**src/rtl/md_pkg.sv**
```systemverilog
// rtl/md_pkg.sv - shared encodings, FSM state type and iteration count for the multiply/divide unit
package md_pkg;

  localparam int ITER = 32;

  typedef enum logic [1:0] {
    MD_MULT  = 2'b00,
    MD_MULTU = 2'b01,
    MD_DIV   = 2'b10,
    MD_DIVU  = 2'b11
  } md_op_e;

  typedef enum logic {
    ST_IDLE = 1'b0,
    ST_CALC = 1'b1
  } md_state_e;

  // Divide ops set the upper opcode bit; signed ops clear the lower one.
  function automatic logic op_is_div(input md_op_e op);
    return op[1];
  endfunction

  function automatic logic op_is_signed(input md_op_e op);
    return ~op[0];
  endfunction

endpackage

```
**src/rtl/md_step.sv**
```systemverilog
// rtl/md_step.sv - one combinational shift-add (multiply) or restoring shift-subtract (divide) iteration
module md_step #(
  parameter int WIDTH = 32
) (
  input  logic             i_is_div,
  input  logic [WIDTH-1:0] i_hi,
  input  logic [WIDTH-1:0] i_lo,
  input  logic [WIDTH-1:0] i_operand,
  output logic [WIDTH-1:0] o_hi,
  output logic [WIDTH-1:0] o_lo
);

  logic [WIDTH:0]   w_sum;
  logic [WIDTH:0]   w_shift;
  logic             w_ge;
  logic [WIDTH-1:0] w_sub;

  // Multiply: hi accumulates the multiplicand when the multiplier LSB is set, then {carry,hi,lo} shifts right.
  // Divide: {rem,dividend MSB} is trial-compared against the divisor; remainder stays below the divisor,
  // so a 32-bit subtraction suffices once the compare passes.
  always_comb begin
    w_sum   = {1'b0, i_hi} + (i_lo[0] ? {1'b0, i_operand} : '0);
    w_shift = {i_hi, i_lo[WIDTH-1]};
    w_ge    = (w_shift >= {1'b0, i_operand});
    w_sub   = w_shift[WIDTH-1:0] - i_operand;
    if (i_is_div) begin
      o_hi = w_ge ? w_sub : w_shift[WIDTH-1:0];
      o_lo = {i_lo[WIDTH-2:0], w_ge};
    end else begin
      o_hi = w_sum[WIDTH:1];
      o_lo = {w_sum[0], i_lo[WIDTH-1:1]};
    end
  end

endmodule

```
**src/rtl/mult_div_unit.sv**
```systemverilog
// rtl/mult_div_unit.sv - iterative 32-cycle multiply/divide unit with architectural HI/LO registers
module mult_div_unit
  import md_pkg::*;
#(
  parameter int WIDTH = 32
) (
  input  logic             clk,
  input  logic             reset,
  input  logic             start,
  input  logic [1:0]       md_op,
  input  logic [WIDTH-1:0] rs_data_E,
  input  logic [WIDTH-1:0] rt_data_E,
  input  logic             mthi,
  input  logic             mtlo,
  input  logic             md_flush,
  output logic             busy,
  output logic             done,
  output logic [WIDTH-1:0] hi,
  output logic [WIDTH-1:0] lo
);

  md_state_e        r_state;
  md_state_e        w_state_next;
  logic [5:0]       r_cnt;
  md_op_e           r_op;
  logic [WIDTH-1:0] r_acc_hi;
  logic [WIDTH-1:0] r_acc_lo;
  logic [WIDTH-1:0] r_opb;
  logic             r_neg_q;
  logic             r_neg_r;
  logic             r_div0;
  logic [WIDTH-1:0] r_hi;
  logic [WIDTH-1:0] r_lo;
  logic             r_done;

  md_op_e           w_op_in;
  logic             w_a_neg;
  logic             w_b_neg;
  logic [WIDTH-1:0] w_a_mag;
  logic [WIDTH-1:0] w_b_mag;
  logic             w_last;
  logic [WIDTH-1:0] w_step_hi;
  logic [WIDTH-1:0] w_step_lo;
  logic [2*WIDTH-1:0] w_prod;
  logic [WIDTH-1:0] w_res_hi;
  logic [WIDTH-1:0] w_res_lo;

  assign w_op_in = md_op_e'(md_op);
  assign w_last  = (r_cnt == 6'(ITER - 1));
  assign busy    = (r_state == ST_CALC);
  assign done    = r_done;
  assign hi      = r_hi;
  assign lo      = r_lo;

  md_step #(.WIDTH(WIDTH)) u_step (
    .i_is_div  (op_is_div(r_op)),
    .i_hi      (r_acc_hi),
    .i_lo      (r_acc_lo),
    .i_operand (r_opb),
    .o_hi      (w_step_hi),
    .o_lo      (w_step_lo)
  );

  // Operand sign pre-conversion: signed ops iterate on magnitudes.
  always_comb begin
    w_a_neg = op_is_signed(w_op_in) & rs_data_E[WIDTH-1];
    w_b_neg = op_is_signed(w_op_in) & rt_data_E[WIDTH-1];
    w_a_mag = w_a_neg ? -rs_data_E : rs_data_E;
    w_b_mag = w_b_neg ? -rt_data_E : rt_data_E;
  end

  // Sign post-correction of the final iteration's output; zero divisor forces an all-ones quotient.
  always_comb begin
    w_prod = {w_step_hi, w_step_lo};
    if (r_neg_q) begin
      w_prod = -w_prod;
    end
    if (op_is_div(r_op)) begin
      w_res_lo = r_div0 ? '1 : (r_neg_q ? -w_step_lo : w_step_lo);
      w_res_hi = r_neg_r ? -w_step_hi : w_step_hi;
    end else begin
      w_res_hi = w_prod[2*WIDTH-1:WIDTH];
      w_res_lo = w_prod[WIDTH-1:0];
    end
  end

  // FSM state register.
  always_ff @(posedge clk) begin
    if (reset) begin
      r_state <= ST_IDLE;
    end else begin
      r_state <= w_state_next;
    end
  end

  // Next-state logic: flush always returns to IDLE; CALC leaves after the last iteration.
  always_comb begin
    w_state_next = r_state;
    case (r_state)
      ST_IDLE: if (start && !md_flush) w_state_next = ST_CALC;
      ST_CALC: if (md_flush || w_last) w_state_next = ST_IDLE;
      default: w_state_next = ST_IDLE;
    endcase
  end

  // Datapath, iteration counter and HI/LO: launch on start, iterate in CALC, commit on the last edge.
  always_ff @(posedge clk) begin
    if (reset) begin
      r_cnt    <= '0;
      r_op     <= MD_MULT;
      r_acc_hi <= '0;
      r_acc_lo <= '0;
      r_opb    <= '0;
      r_neg_q  <= 1'b0;
      r_neg_r  <= 1'b0;
      r_div0   <= 1'b0;
      r_hi     <= '0;
      r_lo     <= '0;
      r_done   <= 1'b0;
    end else begin
      r_done <= 1'b0;
      if (md_flush) begin
        r_cnt <= '0;
      end else if (r_state == ST_IDLE) begin
        if (start) begin
          r_cnt    <= '0;
          r_op     <= w_op_in;
          r_acc_hi <= '0;
          r_acc_lo <= w_a_mag;
          r_opb    <= w_b_mag;
          r_neg_q  <= w_a_neg ^ w_b_neg;
          r_neg_r  <= w_a_neg;
          r_div0   <= (rt_data_E == '0);
        end else begin
          if (mthi) r_hi <= rs_data_E;
          if (mtlo) r_lo <= rs_data_E;
        end
      end else begin
        r_acc_hi <= w_step_hi;
        r_acc_lo <= w_step_lo;
        if (w_last) begin
          r_cnt  <= '0;
          r_hi   <= w_res_hi;
          r_lo   <= w_res_lo;
          r_done <= 1'b1;
        end else begin
          r_cnt <= r_cnt + 6'd1;
        end
      end
    end
  end

endmodule

```
**config.mk**
```make
export PLATFORM = ihp-sg13g2
export DESIGN_NAME = mult_div_unit
export DESIGN_NICKNAME = d
export VERILOG_FILES = /design/src/rtl/md_pkg.sv /design/src/rtl/md_step.sv /design/src/rtl/mult_div_unit.sv
export SDC_FILE = /design/constraint.sdc
export NUM_CORES = 1
export LEC_CHECK = 0
export BUFFER_PORTS_ARGS = -buffer_cell sg13g2_buf_2
export CAP_MARGIN = 20
export CORE_MARGIN = 17
export CORE_UTILIZATION = 30
export CTS_CLUSTER_DIAMETER = 100
export CTS_CLUSTER_SIZE = 7
export DETAILED_ROUTE_END_ITERATION = 10
export GPL_ROUTABILITY_DRIVEN = 0
export GPL_TIMING_DRIVEN = 0
export PLACE_DENSITY = 0.48
export SYNTH_ARGS = -nofsm -noshare
export SYNTH_HDL_FRONTEND = slang
export SYNTH_HIERARCHICAL = 1
export SYNTH_SLANG_ARGS = --single-unit
export TNS_END_PERCENT = 20
```
**constraint.sdc**
```tcl
create_clock -name clk -period 9.5 [get_ports clk]
set_clock_uncertainty 0.15 [all_clocks]
set_input_delay 1.425 -clock clk [delete_from_list [all_inputs] [get_ports clk]]
set_output_delay 1.425 -clock clk [all_outputs]
set_load 0.02 [all_outputs]
```
Yosys cells after proc, flatten, opt, wreduce, memory -nomap -nowiden
Cells that the tools add are included.
{"block": "totals", "output_inout_bits": 66, "reg_bits": 173}
{"block": "op_classes", "n_eq_ne": 3, "bitwise_logic": 6, "order_cmp": 1, "n_addsub": 8, "mux": 31, "reduce_logical": 13}
{"op": "32-bit 2-to-1 mux", "count": 23}
{"op": "32-bit negator", "count": 4}
{"op": "64-bit 2-to-1 mux", "count": 1}
{"op": "64-bit negator", "count": 1}
{"op": "32-bit by 33-bit adder with 33-bit output", "count": 1}
{"op": "33-bit by 32-bit >= comparator with 1-bit output", "count": 1}
{"op": "32-bit logical NOT", "count": 1}
{"op": "32-bit subtractor", "count": 1}
{"op": "6-bit 2-to-1 mux", "count": 3}
{"op": "4-bit AND reduction", "count": 2}
{"op": "6-bit by 1-bit adder with 6-bit output, second input constant", "count": 1}
{"op": "6-bit by 5-bit == test with 1-bit output, second input constant", "count": 1}
{"op": "2-bit nonzero test", "count": 3}
{"op": "2-bit by 1-bit != test with 1-bit output, second input constant", "count": 2}
{"op": "1-bit 2-to-1 mux", "count": 3}
{"op": "1-bit inverter", "count": 3}
{"op": "3-bit AND reduction", "count": 1}
{"op": "3-bit OR reduction", "count": 1}
{"op": "1-bit bitwise AND", "count": 2}
{"op": "1-bit one-hot mux with 2 select lines", "count": 1}
{"op": "2-bit AND reduction", "count": 1}
{"op": "2-bit OR reduction", "count": 1}
{"op": "1-bit logical AND", "count": 1}
{"op": "1-bit logical NOT", "count": 1}
{"op": "other kinds (2)", "count": 2}

Depth between registers and ports, before layout
Gate-level depths: netlist (run 1).
{"block": "depth", "word_depth": 9, "depth_mapped": 28}

Modules after synthesis
The synthesis (run 1) kept the hierarchy.
{"module": "mult_div_unit", "cells_each": 1517, "area_per_inst_um2": 21507.9, "seq_area_each_um2": 8426.1, "n_inst": 1}
{"module": "md_step", "cells_each": 908, "area_per_inst_um2": 9094.9, "seq_area_each_um2": 0.0, "n_inst": 1}

Worst setup path after synthesis (run 1)
OpenSTA, ideal clock, no wires.
{"block": "synth_timing", "path_kind": "register to register", "start": "reg r_acc_hi[12]", "end": "reg r_hi[19], in the netlist hi[19]", "synth_period_minus_slack_ns": 3.639, "t_arrival_ns": 3.373, "setup_slack_ns": 5.861, "n_path_buf": 5, "t_required_ns": 9.234, "stages_incl_launch_ff": 28, "path_cell_list": "dfrbpq_1 > buf_4 > xor2_1 > nor4_2 > nor2b_1 > nand2_1 > o21ai_1 > nor4_1 > or4_2 > nand4_1 > nand3_1 > o21ai_1 > nand4_1 > nand4_1 > nand3_1 > buf_4 > buf_8 > nor2_1 > xnor2_1 > a21oi_1 > buf_1 > or4_1 > buf_1 > nor3_1 > nand3_1 > o21ai_1 > and4_1 > or3_1"}
{"block": "synth_via", "elab_chain_len": 8}
{"item": "start, declared", "line": "mult_div_unit.sv:26", "text": "logic [WIDTH-1:0] r_acc_hi;"}
{"item": "start signal, assigned", "line": "mult_div_unit.sv:139", "text": "r_acc_hi <= w_step_hi;"}
{"item": "33-bit by 32-bit >= comparator with 1-bit output *", "line": "md_step.sv:24", "text": "w_ge = (w_shift >= {1'b0, i_operand});"}
{"item": "32-bit 2-to-1 mux *", "line": "md_step.sv:27", "text": "o_hi = w_ge ? w_sub : w_shift[WIDTH-1:0];"}
{"item": "32-bit 2-to-1 mux *", "line": "md_step.sv:26", "text": "if (i_is_div) begin"}
{"item": "via w_step_hi[2]", "line": "mult_div_unit.sv:42", "text": "logic [WIDTH-1:0] w_step_hi;"}
{"item": "64-bit negator or 32-bit negator (tied branches)", "line": "mult_div_unit.sv:76, mult_div_unit.sv:80"}
{"item": "64-bit 2-to-1 mux or 32-bit 2-to-1 mux (tied branches)", "line": "mult_div_unit.sv:75, mult_div_unit.sv:80"}
{"item": "32-bit 2-to-1 mux *", "line": "mult_div_unit.sv:78", "text": "if (op_is_div(r_op)) begin"}
{"item": "32-bit 2-to-1 mux *", "line": "mult_div_unit.sv:141", "text": "if (w_last) begin"}
{"item": "32-bit 2-to-1 mux *", "line": "mult_div_unit.sv:124", "text": "end else if (r_state == ST_IDLE) begin"}
{"item": "end signal, assigned", "line": "mult_div_unit.sv:135", "text": "if (mthi) r_hi <= rs_data_E;"}
{"item": "end signal, assigned", "line": "mult_div_unit.sv:143", "text": "r_hi <= w_res_hi;"}
{"item": "end, declared", "line": "mult_div_unit.sv:32", "text": "logic [WIDTH-1:0] r_hi;"}
Mark *: on every way through the listed nets, which the timed path passes. The rest lies on a longest branch. The select of a mux whose other input is x is not followed.
A chain may end at the register's enable or synchronous reset.

Worst setup path in the final report (run 1)
{"block": "layout_timing", "start": "reg r_acc_lo[0]", "end": "reg r_hi[14], in the netlist hi[14]"}
{"item": "start, declared", "line": "mult_div_unit.sv:27", "text": "logic [WIDTH-1:0] r_acc_lo;"}
{"item": "start signal, assigned", "line": "mult_div_unit.sv:129", "text": "r_acc_lo <= w_a_mag;"}
{"item": "start signal, assigned", "line": "mult_div_unit.sv:140", "text": "r_acc_lo <= w_step_lo;"}
{"item": "32-bit 2-to-1 mux", "line": "md_step.sv:26"}
{"item": "via w_step_lo[1]", "line": "mult_div_unit.sv:43", "text": "logic [WIDTH-1:0] w_step_lo;"}
{"item": "64-bit negator", "line": "mult_div_unit.sv:76", "text": "w_prod = -w_prod;"}
{"item": "64-bit 2-to-1 mux", "line": "mult_div_unit.sv:75", "text": "if (r_neg_q) begin"}
{"item": "32-bit 2-to-1 mux", "line": "mult_div_unit.sv:78"}
{"item": "32-bit 2-to-1 mux", "line": "mult_div_unit.sv:141"}
{"item": "32-bit 2-to-1 mux", "line": "mult_div_unit.sv:124"}
The timed path passes the listed nets, and every way through them passes these cells. The select of a mux whose other input is x is not followed.

==> flow_metrics.py, run 1 <==
metrics = {
    "run_status": {
        "outcome": "finished with violations",
        "violations": "max-fanout violations",
    },
    "logic_synthesis": {
        "synthCells": 2425,
        "syn_area_per_cell_um2": 12.6,
        "yosysWarnings": 4,
        "synth_ff_type": "dfrbpq_1",
        "yosysUniqueCellTypes": 41,
        "synth_seq_cells": 172,
        "yosysSeqAreaShare_pct": 27.5,
        "netlist_area_um2": 30600,
    },
    "floorplan": {
        "io-pin-count": 138,
        "dieArea_um2": 125000,
        "row_count": 83,
        "coreArea_um2": 100000,
        "fp.dieW_um": 353,
        "die_y_um": 353,
        "start_util_pct": 30.6,
        "tap_cells": 0,
    },
    "drt": {
        "first_pass_iters": 5,
        "wire_per_inst_um": 37.6,
        "wirelength_um": 110000,
        "vias_per_cell": 6.54,
        "vias": 19221,
        "dr.first_iter.drc_count": 1320,
        "postRouteAntennaNets": 0,
        "drt_drc_violations_left": 0,
    },
    "place": {
        "dp.cells": 2876,
        "post-dp-hpwl_um": 93900,
        "portBuffers": 121,
    },
    "sta": {
        "worst_slew_pin_slew_ns": 0.563,
        "finalSetupViolations": 0,
        "drv_fanout": 1,
        "slew_viol_final": 0,
        "rsz0062_at_grt": "no",
        "finalCriticalPeriod_ns": 5.37,
        "fmax_ghz": 0.186,
        "relSlewSlack_pct": 77.6,
        "period_share_pct": 56.5,
        "hold_viol": 0,
        "tns_ns": 0,
    },
    "worst_setup_path": {
        "cp-start-kind": "flip-flop",
        "ff2ff_path_depth": 25,
        "cp_max_fo": 8,
        "timing.reg2reg.setup_slack_ns": 4.13,
        "end_kind": "flip-flop",
        "r2r-end": "hi[14]",
        "crit_slowest_cell": "buf_1",
        "critPathArrivalTime_ns": 5.34,
        "critPathKind": "flip-flop to flip-flop",
        "critical-path-max-stage-delay_ns": 0.29,
        "critical_path.top_delay_family": "buffers and inverters",
        "cp_num_buf_inv": 18,
        "timing.rr.start": "r_acc_lo[0]",
        "required_ns": 9.48,
        "cpMostUsedCell": "buf_1",
    },
    "clocking": {
        "path_clk_slew_ns": 0.02,
        "cts_buffers": 49,
        "postCtsSetupRepairBufs": 0,
        "htreeDepth": 5,
        "cts_sinks": 172,
        "clk_path_buf_depth": 3,
        "cts-resized-gates": 0,
        "cts_hold_buf": 0,
        "cts_tree": "done",
        "worstSkewPairLatency_ns": 0.33,
        "cts_root_buf": "buf_16",
    },
    "cells_and_area": {
        "multiInputGateArea_um2": 19200,
        "syn2layout_area_growth_pct": 18.9,
        "seq_area_um2": 8430,
        "fin_cells": 2937,
        "fin_nets": 2999,
        "fillers": 6803,
        "drive_above_1_share_pct": 9.70,
        "diodes": 0,
    },
    "global_routing": {
        "antenna_found_initial": 0,
        "grt_pass1_vias": 19506,
        "grt.total_usage_pct": 11.4,
        "grt-ovfl-total": 0,
        "grt_max_degree": 17,
        "grt_pass1_wl_um": 158000,
    },
    "worst_hold_path": {
        "min_path_type": "flip-flop to flip-flop",
        "holdPathEnd": "r_cnt[5]",
        "worstHoldStart": "r_cnt[5]",
        "hold-path-cell-count": 2,
    },
    "power_and_ir_drop": {
        "powerDensity_nw_per_um2": 69.8,
        "leakage_nw": 4090,
        "ir_drop_mv": 6.24,
    },
    "flow_run": {
        "max_cap_violations": 0,
    },
}
Yosys cell counts, types with 32 or more instances:
master	n	area (um^2)
and3_1	32	406
nand3_1	106	962
nor4_1	42	457
mux2_1	52	943
and2_1	42	381
buf_1	176	1280
nor2_1	247	1790
nand4_1	54	588
o21ai_1	243	2200
a21oi_1	197	1790
or2_1	43	390
nor3_1	103	934
a221oi_1	36	523
nand2b_1	35	318
a21o_1	47	597
inv_1	104	566
xnor2_1	135	1960
dfrbpq_1	172	8430
a22oi_1	66	716
nand2_1	221	1600
nor2b_1	36	327
xor2_1	54	784
buf_2	42	381
flip-flops by register name (all words and copies together), names as in the netlist:
signal	cells
r_div0	1
lo	32
r_neg_q	1
r_op	1
r_cnt	6
r_acc_lo	32
r_acc_hi	32
r_neg_r	1
r_opb	32
hi	32
done	1
busy	1
power breakdown:
part           switching (mW)  internal [mW]
clock                   0.307          0.751
sequential             0.0197           1.02
combinational           0.286          0.151
total                   0.613           1.92
placed cells by master (no fill, tap or decap), types with 2 or more instances in the layout:
cell type,Yosys,final
nor3_2,6,6
inv_2,2,2
and2_1,42,42
and3_1,32,32
tiehi,1,172
buf_16,1,50
nand3_1,106,106
buf_8,18,18
nor3_1,103,103
or3_1,22,22
nand3b_1,12,12
a221oi_1,36,36
a21oi_1,197,197
or3_2,2,2
nand2_1,221,221
mux2_1,52,52
or4_1,24,24
buf_1,176,335
a22oi_1,66,66
nand2b_1,35,35
nor4_1,42,42
a21o_1,47,47
inv_1,104,116
o21ai_1,243,243
or2_1,43,43
buf_2,42,163
nor2_1,247,247
nor2b_1,36,36
dfrbpq_1,172,172
nand4_1,54,54
a21oi_2,7,7
or4_2,2,2
buf_4,15,15
and4_1,8,8
xnor2_1,135,135
xor2_1,54,54
nor4_2,16,16
layout make-up:
cell class	count	area share [%]
Timing Repair Buffer	280	6.19
Buffer	252	6.45
Multi-Input combinational cell	1894	52.9
Clock buffer	49	6.11
Inverter	106	1.60
Clock inverter	12	0.180
Sequential cell	172	23.2
Tie cell	172	3.43
per-layer routing:
layer	global-route usage (%)	wire length (um)
Metal5	0.0405	353
Metal4	0.364	4420
Metal3	21.6	57800
Metal2	23.8	47800
tightest hold or removal path, cell delays in order (launching register included):
cell and delay [ns]:
dfrbpq_1 0.17, nand2_1 0.03, a21oi_1 0.03
worst max path at each step:
stage | startpoint | slack (ns) | to | cells past startpoint
after global placement | r_acc_lo[31] | 4.89 | hi[6] | 26
after CTS | r_acc_lo[0] | 4.09 | hi[21] | 23
after floorplan | r_acc_hi[12] | 5.86 | hi[19] | 27
final | r_acc_lo[0] | 4.13 | hi[14] | 25
after detailed placement | r_acc_lo[0] | 4.10 | hi[21] | 23
after global routing | r_acc_lo[0] | 3.73 | hi[21] | 24
cells by family after synthesis:
family                    count (synthesis)  share of synthesized area (%)
muxes                                    53                           3.15
other                                     1                         0.0237
DFF                                     172                           27.5
buffers and inverters                   358                           9.56
AOI/OAI and AO/OA                       596                           19.4
xor gates and xnor gates                189                           8.96
and+or+nand+nor                        1056                           31.4
metrics by stage:
| step | setup slack [ns] | instance area [um^2] | hold WS, ns | utilization [%] | power (mW) |
|---|---|---|---|---|---|
| after floorplan | 5.86 | 31800 | 0.0987 | - | 1.31 |
| after global placement | 4.89 | 32900 | 0.110 | 32.9 | 1.45 |
| after detailed placement | 4.10 | 34100 | 0.112 | 34.1 | 1.48 |
| after CTS | 4.09 | 36400 | 0.119 | 36.4 | 2.53 |
| after global routing | 3.73 | 36400 | 0.137 | 36.4 | 2.62 |
| final | 4.13 | 36400 | 0.116 | 36.4 | 2.54 |
(Power assumes the default switching activity.)
==> run 2: changes to the inputs <==
clock period = 5.3 ns   (was 9.5 ns; I/O delays follow)
==> run 2 against run 1 <==
  * The flow still finishes with violations (max-fanout violations)
  * Count of clock-buffer cells in the layout is the same
  * Non-clock buffer count rose by 7
  * Worst hold slack is essentially flat
  * Global-route usage unchanged
  * Combinational power up 80%
  * Utilization grew 0.12 points
  * Fmax grew 8.1%
  * Critical endpoint is now hi[26]
  * Highest routed layer unchanged
==> flow_metrics.py, run 2 (synthesis results as in run 1) <==
metrics = {
    "drt": {
        "vias": 19276,
        "postRouteAntennaNets": 0,
        "drt_drc_violations_left": 0,
        "dr.first_iter.drc_count": 1244,
        "wirelength_um": 110000,
        "vias_per_cell": 6.55,
        "wire_per_inst_um": 37.5,
        "first_pass_iters": 4,
    },
    "floorplan": {
        "row_count": 83,
        "die_y_um": 353,
        "coreArea_um2": 100000,
        "tap_cells": 0,
        "io-pin-count": 138,
        "fp.dieW_um": 353,
        "start_util_pct": 30.6,
        "dieArea_um2": 125000,
    },
    "sta": {
        "hold_viol": 0,
        "tns_ns": 0,
        "relSlewSlack_pct": 78.2,
        "drv_fanout": 1,
        "finalSetupViolations": 0,
        "slew_viol_final": 0,
        "worst_slew_pin_slew_ns": 0.546,
        "period_share_pct": 93.7,
        "rsz0062_at_grt": "yes",
        "fmax_ghz": 0.201,
        "finalCriticalPeriod_ns": 4.97,
    },
    "worst_setup_path": {
        "cp-start-kind": "flip-flop",
        "cp_max_fo": 8,
        "critPathArrivalTime_ns": 5.00,
        "critical-path-max-stage-delay_ns": 0.28,
        "cp_num_buf_inv": 9,
        "critical_path.top_delay_family": "simple AND/OR/NAND/NOR gates",
        "crit_slowest_cell": "or4_2",
        "required_ns": 5.33,
        "critPathKind": "flip-flop to flip-flop",
        "end_kind": "flip-flop",
    },
    "run_status": {
        "violations": "max-fanout violations",
        "outcome": "finished with violations",
    },
    "clocking": {
        "htreeDepth": 5,
        "path_clk_slew_ns": 0.02,
        "cts_sinks": 172,
        "cts_tree": "done",
        "cts_hold_buf": 0,
        "cts_buffers": 49,
        "cts_root_buf": "buf_16",
        "clk_path_buf_depth": 3,
        "worstSkewPairLatency_ns": 0.33,
    },
    "global_routing": {
        "grt.total_usage_pct": 11.4,
        "grt_max_degree": 17,
        "grt_pass1_wl_um": 158000,
        "grt_pass1_vias": 19506,
        "antenna_found_initial": 0,
        "grt-ovfl-total": 0,
    },
    "cells_and_area": {
        "mostFrequentLayoutCells": "buf_1 (332), nor2_1 (247), o21ai_1 (243)",
        "multiInputGateArea_um2": 19300,
        "fin_nets": 3006,
        "seq_area_um2": 8430,
        "final_common_cell": "buf_1",
        "fillers": 6801,
        "fin_cells": 2944,
        "diodes": 0,
        "syn2layout_area_growth_pct": 19.3,
        "utilization_pct": 36.5,
        "drive_above_1_share_pct": 10.2,
    },
    "worst_hold_path": {
        "min_path_type": "flip-flop to flip-flop",
    },
    "place": {
        "post-dp-hpwl_um": 93900,
        "dp.cells": 2876,
        "portBuffers": 121,
    },
    "power_and_ir_drop": {
        "seqPwrFrac_pct": 41.0,
        "leakage_nw": 4080,
        "power_switching_mw": 1.10,
        "powerDensity_nw_per_um2": 125,
        "ir_drop_mv": 11.2,
        "p_total_mw": 4.55,
        "p_comb_share_pct": 17.3,
        "swShare_pct": 24.1,
        "p_int_mw": 3.45,
        "p_clk_share_pct": 41.7,
    },
    "flow_run": {
        "max_cap_violations": 0,
    },
}
-- run 2: final timing paths --
check,depth (start not counted),startpoint,slack (ns),endpoint
min,2,r_cnt[5],0.12,r_cnt[5]
max reg2reg,31,r_opb[13],0.33,hi[26]
min reg2reg,2,r_cnt[5],0.12,r_cnt[5]
max,31,r_opb[13],0.33,hi[26]
-- run 2: worst min-delay path: stages (launching register included) --
cell      delay, ns
dfrbpq_1       0.17
nand2_1        0.03
a21oi_1        0.03
-- run 2: power groups by stage --
stage               Sequential, mW  Combinational [mW]  Clock (mW)
floorplan                     1.87               0.477           0
global placement              1.88               0.714           0
detailed placement            1.88               0.764           0
CTS                           1.87               0.767        1.91
global route                  1.87               0.855        1.97
finish                        1.87               0.790        1.90
-- run 2: what timing repair did --
item	4_1_cts	5_1_grt
setup buffers	0	7
gates resized for setup	1	10
pin swaps	0	6
endpoints found under the setup margin	7	28
gates cloned	0	0
-- run 2: cell type report --
type                       instances  area share [%]
multi-input combinational       1894            52.8
sequential                       172            23.1
buffer                           252            6.43
timing repair buffer             287            6.37
clock buffer                      49            6.09
tie                              172            3.42
inverter                         106            1.59
clock inverter                    12           0.179
-- run 2: routing by layer --
| layer | share of wire (%) | wire length, um | GRT usage (%) | vias up |
|---|---|---|---|---|
| Metal2 | 43 | 47400 | 23.8 | 9103 |
| Metal3 | 52 | 57700 | 21.6 | 746 |
| Metal5 | 0.27 | 297 | 0.0405 | - |
| Metal1 | - | - | - | 9398 |
| Metal4 | 4.6 | 5080 | 0.364 | 29 |
-- run 2: through the flow --
step           worst slack (ns)  hold slack, ns  area, um^2
6_report                  0.333           0.116       36500
5_1_grt                 -0.0391           0.137       36500
4_1_cts                  0.0360           0.119       36400
3_5_place_dp            -0.0970           0.112       34100
3_3_place_gp              0.690           0.110       32900
2_1_floorplan              1.66          0.0987       31800
==> run 3: changes to the inputs <==
RECOVER_POWER = 25   (was unset)
==> run 3 against run 2 <==
  * The run still ends with max-fanout violations unresolved
  * Global-route usage unchanged
  * Routed wire length is 0.10% lower
  * Worst hold slack about the same
  * Non-clock buffer count is the same
  * Sequential power barely moved
  * Count of clock-buffer cells in the layout unchanged
  * Fmax shrank 0.45%
  * Critical path depth did not move
  * Utilization is 0.11 points lower
  * First-iteration DRC count increased by 8.0%
  * Setup slack got worse by 0.023 ns
  * Clock power hardly changed
  * Critical endpoint is now hi[30]
==> flow_metrics.py, run 3 (synthesis results as in run 1) <==
metrics = {
    "run_status": {
        "outcome": "finished with violations",
        "violations": "max-fanout violations",
    },
    "drt": {
        "vias": 19292,
        "first_pass_iters": 5,
        "drt_drc_violations_left": 0,
        "wl_metal2_um": 47400,
        "dr.first_iter.drc_count": 1343,
        "wl_metal3_um": 57600,
        "postRouteAntennaNets": 0,
        "wirelength_um": 110000,
        "vias_per_cell": 6.55,
        "wire_per_inst_um": 37.5,
        "wl_metal4_um": 4880,
    },
    "floorplan": {
        "start_util_pct": 30.6,
        "fp.dieW_um": 353,
        "io-pin-count": 138,
        "die_y_um": 353,
        "tap_cells": 0,
        "row_count": 83,
        "dieArea_um2": 125000,
        "coreArea_um2": 100000,
    },
    "cells_and_area": {
        "utilization_pct": 36.4,
        "final_common_cell": "buf_1",
        "drive_above_1_share_pct": 8.19,
        "fin_nets": 3006,
        "fillers": 6821,
        "syn2layout_area_growth_pct": 18.9,
        "mostFrequentLayoutCells": "buf_1 (391), nor2_1 (247), o21ai_1 (243)",
        "diodes": 0,
    },
    "global_routing": {
        "grt.total_usage_pct": 11.4,
        "grt_pass1_wl_um": 158000,
        "grt_max_degree": 17,
        "grt_pass1_vias": 19506,
        "grt-ovfl-total": 0,
        "antenna_found_initial": 0,
    },
    "sta": {
        "hold_ws_ns": 0.116,
        "worst_slew_pin_slew_ns": 0.569,
        "finalSetupViolations": 0,
        "fmax_ghz": 0.200,
        "slew_viol_final": 0,
        "finalCriticalPeriod_ns": 4.99,
        "relSlewSlack_pct": 77.3,
        "hold_viol": 0,
        "period_share_pct": 94.1,
        "tns_ns": 0,
        "drv_fanout": 1,
        "rsz0062_at_grt": "yes",
    },
    "worst_setup_path": {
        "ff2ff_path_depth": 31,
        "end_kind": "flip-flop",
        "crit_path_start": "r_opb[13]",
        "critical-path-max-stage-delay_ns": 0.28,
        "critPathArrivalTime_ns": 5.01,
        "r2r-end": "hi[30]",
        "cp-start-kind": "flip-flop",
        "timing.rr.start": "r_opb[13]",
        "endpoint": "hi[30]",
        "cp_max_fo": 8,
        "critPathKind": "flip-flop to flip-flop",
        "crit_slowest_cell": "or4_2",
        "required_ns": 5.32,
        "timing.reg2reg.setup_slack_ns": 0.31,
    },
    "clocking": {
        "cts_buffers": 49,
        "cts_hold_buf": 0,
        "path_clk_slew_ns": 0.02,
        "clk_path_buf_depth": 3,
        "cts_sinks": 172,
        "cts_root_buf": "buf_16",
        "worstSkewPairLatency_ns": 0.33,
        "cts_tree": "done",
        "htreeDepth": 5,
    },
    "power_and_ir_drop": {
        "powerDensity_nw_per_um2": 125,
        "ir_drop_mv": 11.2,
        "seqPwrFrac_pct": 41.0,
        "swShare_pct": 24.1,
        "p_comb_share_pct": 17.3,
        "p_int_mw": 3.45,
        "p_clk_share_pct": 41.7,
        "leakage_nw": 4080,
        "power_switching_mw": 1.10,
    },
    "place": {
        "post-dp-hpwl_um": 93900,
        "portBuffers": 121,
    },
    "worst_hold_path": {
        "min_path_type": "flip-flop to flip-flop",
    },
    "flow_run": {
        "max_cap_violations": 0,
    },
}
## run 3: cell count changes in the layout (fill, tap and decap cells not counted)
cell,previous run,this run
buf_1,332,391
buf_2,172,113
## run 3: layout make-up
type                    instances  area, um^2  area share, %
inverters                     106         581           1.60
tie cells                     172        1250           3.43
plain buffers                 252        2340           6.44
flip-flops and latches        172        8430           23.1
multi-input cells            1894       19300           53.0
clock inverters                12        65.3          0.179
clock buffers                  49        2220           6.11
repair buffers                287        2220           6.10
## run 3: critical path, delay by kind of cell, from the launching register on
family / cells / cell delay, ns
compound gates: 5 / 0.66
xor+xnor: 2 / 0.25
buf+inv: 9 / 1.35
flops: 1 / 0.19
simple gates: 15 / 2.22
## run 3: routing by layer
metal,GRT usage (%),up-vias,share of wire [%]
Metal1,-,9399,-
Metal2,23.8,9093,43
Metal3,21.6,764,52
Metal4,0.364,36,4.4
Metal5,0.0405,-,0.40
## run 3: how the worst min path moves through the flow
stage | from | endpoint | slack [ns] | cells after the start
floorplan | r_cnt[5] | r_cnt[5] | 0.1 | 2
global placement | r_cnt[5] | r_cnt[5] | 0.11 | 2
detailed placement | r_cnt[5] | r_cnt[5] | 0.11 | 2
CTS | r_cnt[5] | r_cnt[5] | 0.12 | 2
global route | r_cnt[5] | r_cnt[5] | 0.14 | 2
finish | r_cnt[5] | r_cnt[5] | 0.12 | 2
## run 3: what timing repair did
action,4_1_cts,5_1_grt
hold endpoints to repair,0,0
setup buffers,0,7
resized for setup,1,10
pin swaps,0,6
setup endpoints to repair,7,28
## run 3: metrics by stage
| step | instance area [um^2] | std cells | power (mW) | setup WS [ns] |
|---|---|---|---|---|
| finish | 36400 | 2944 | 4.55 | 0.311 |
| global route | 36400 | 2944 | 4.70 | -0.0391 |
| detailed placement | 34100 | 2876 | 2.64 | -0.0970 |
| CTS | 36400 | 2937 | 4.54 | 0.0360 |
| global placement | 32900 | 2717 | 2.59 | 0.690 |
| floorplan | 31800 | 2596 | 2.35 | 1.66 |
## run 3: power by group through the flow
stage	Sequential [mW]	Clock (mW)	Combinational, mW
after floorplan	1.87	0	0.477
after CTS	1.87	1.91	0.767
after global routing	1.87	1.97	0.851
after detailed placement	1.88	0	0.764
after global placement	1.88	0	0.714
final	1.87	1.90	0.787
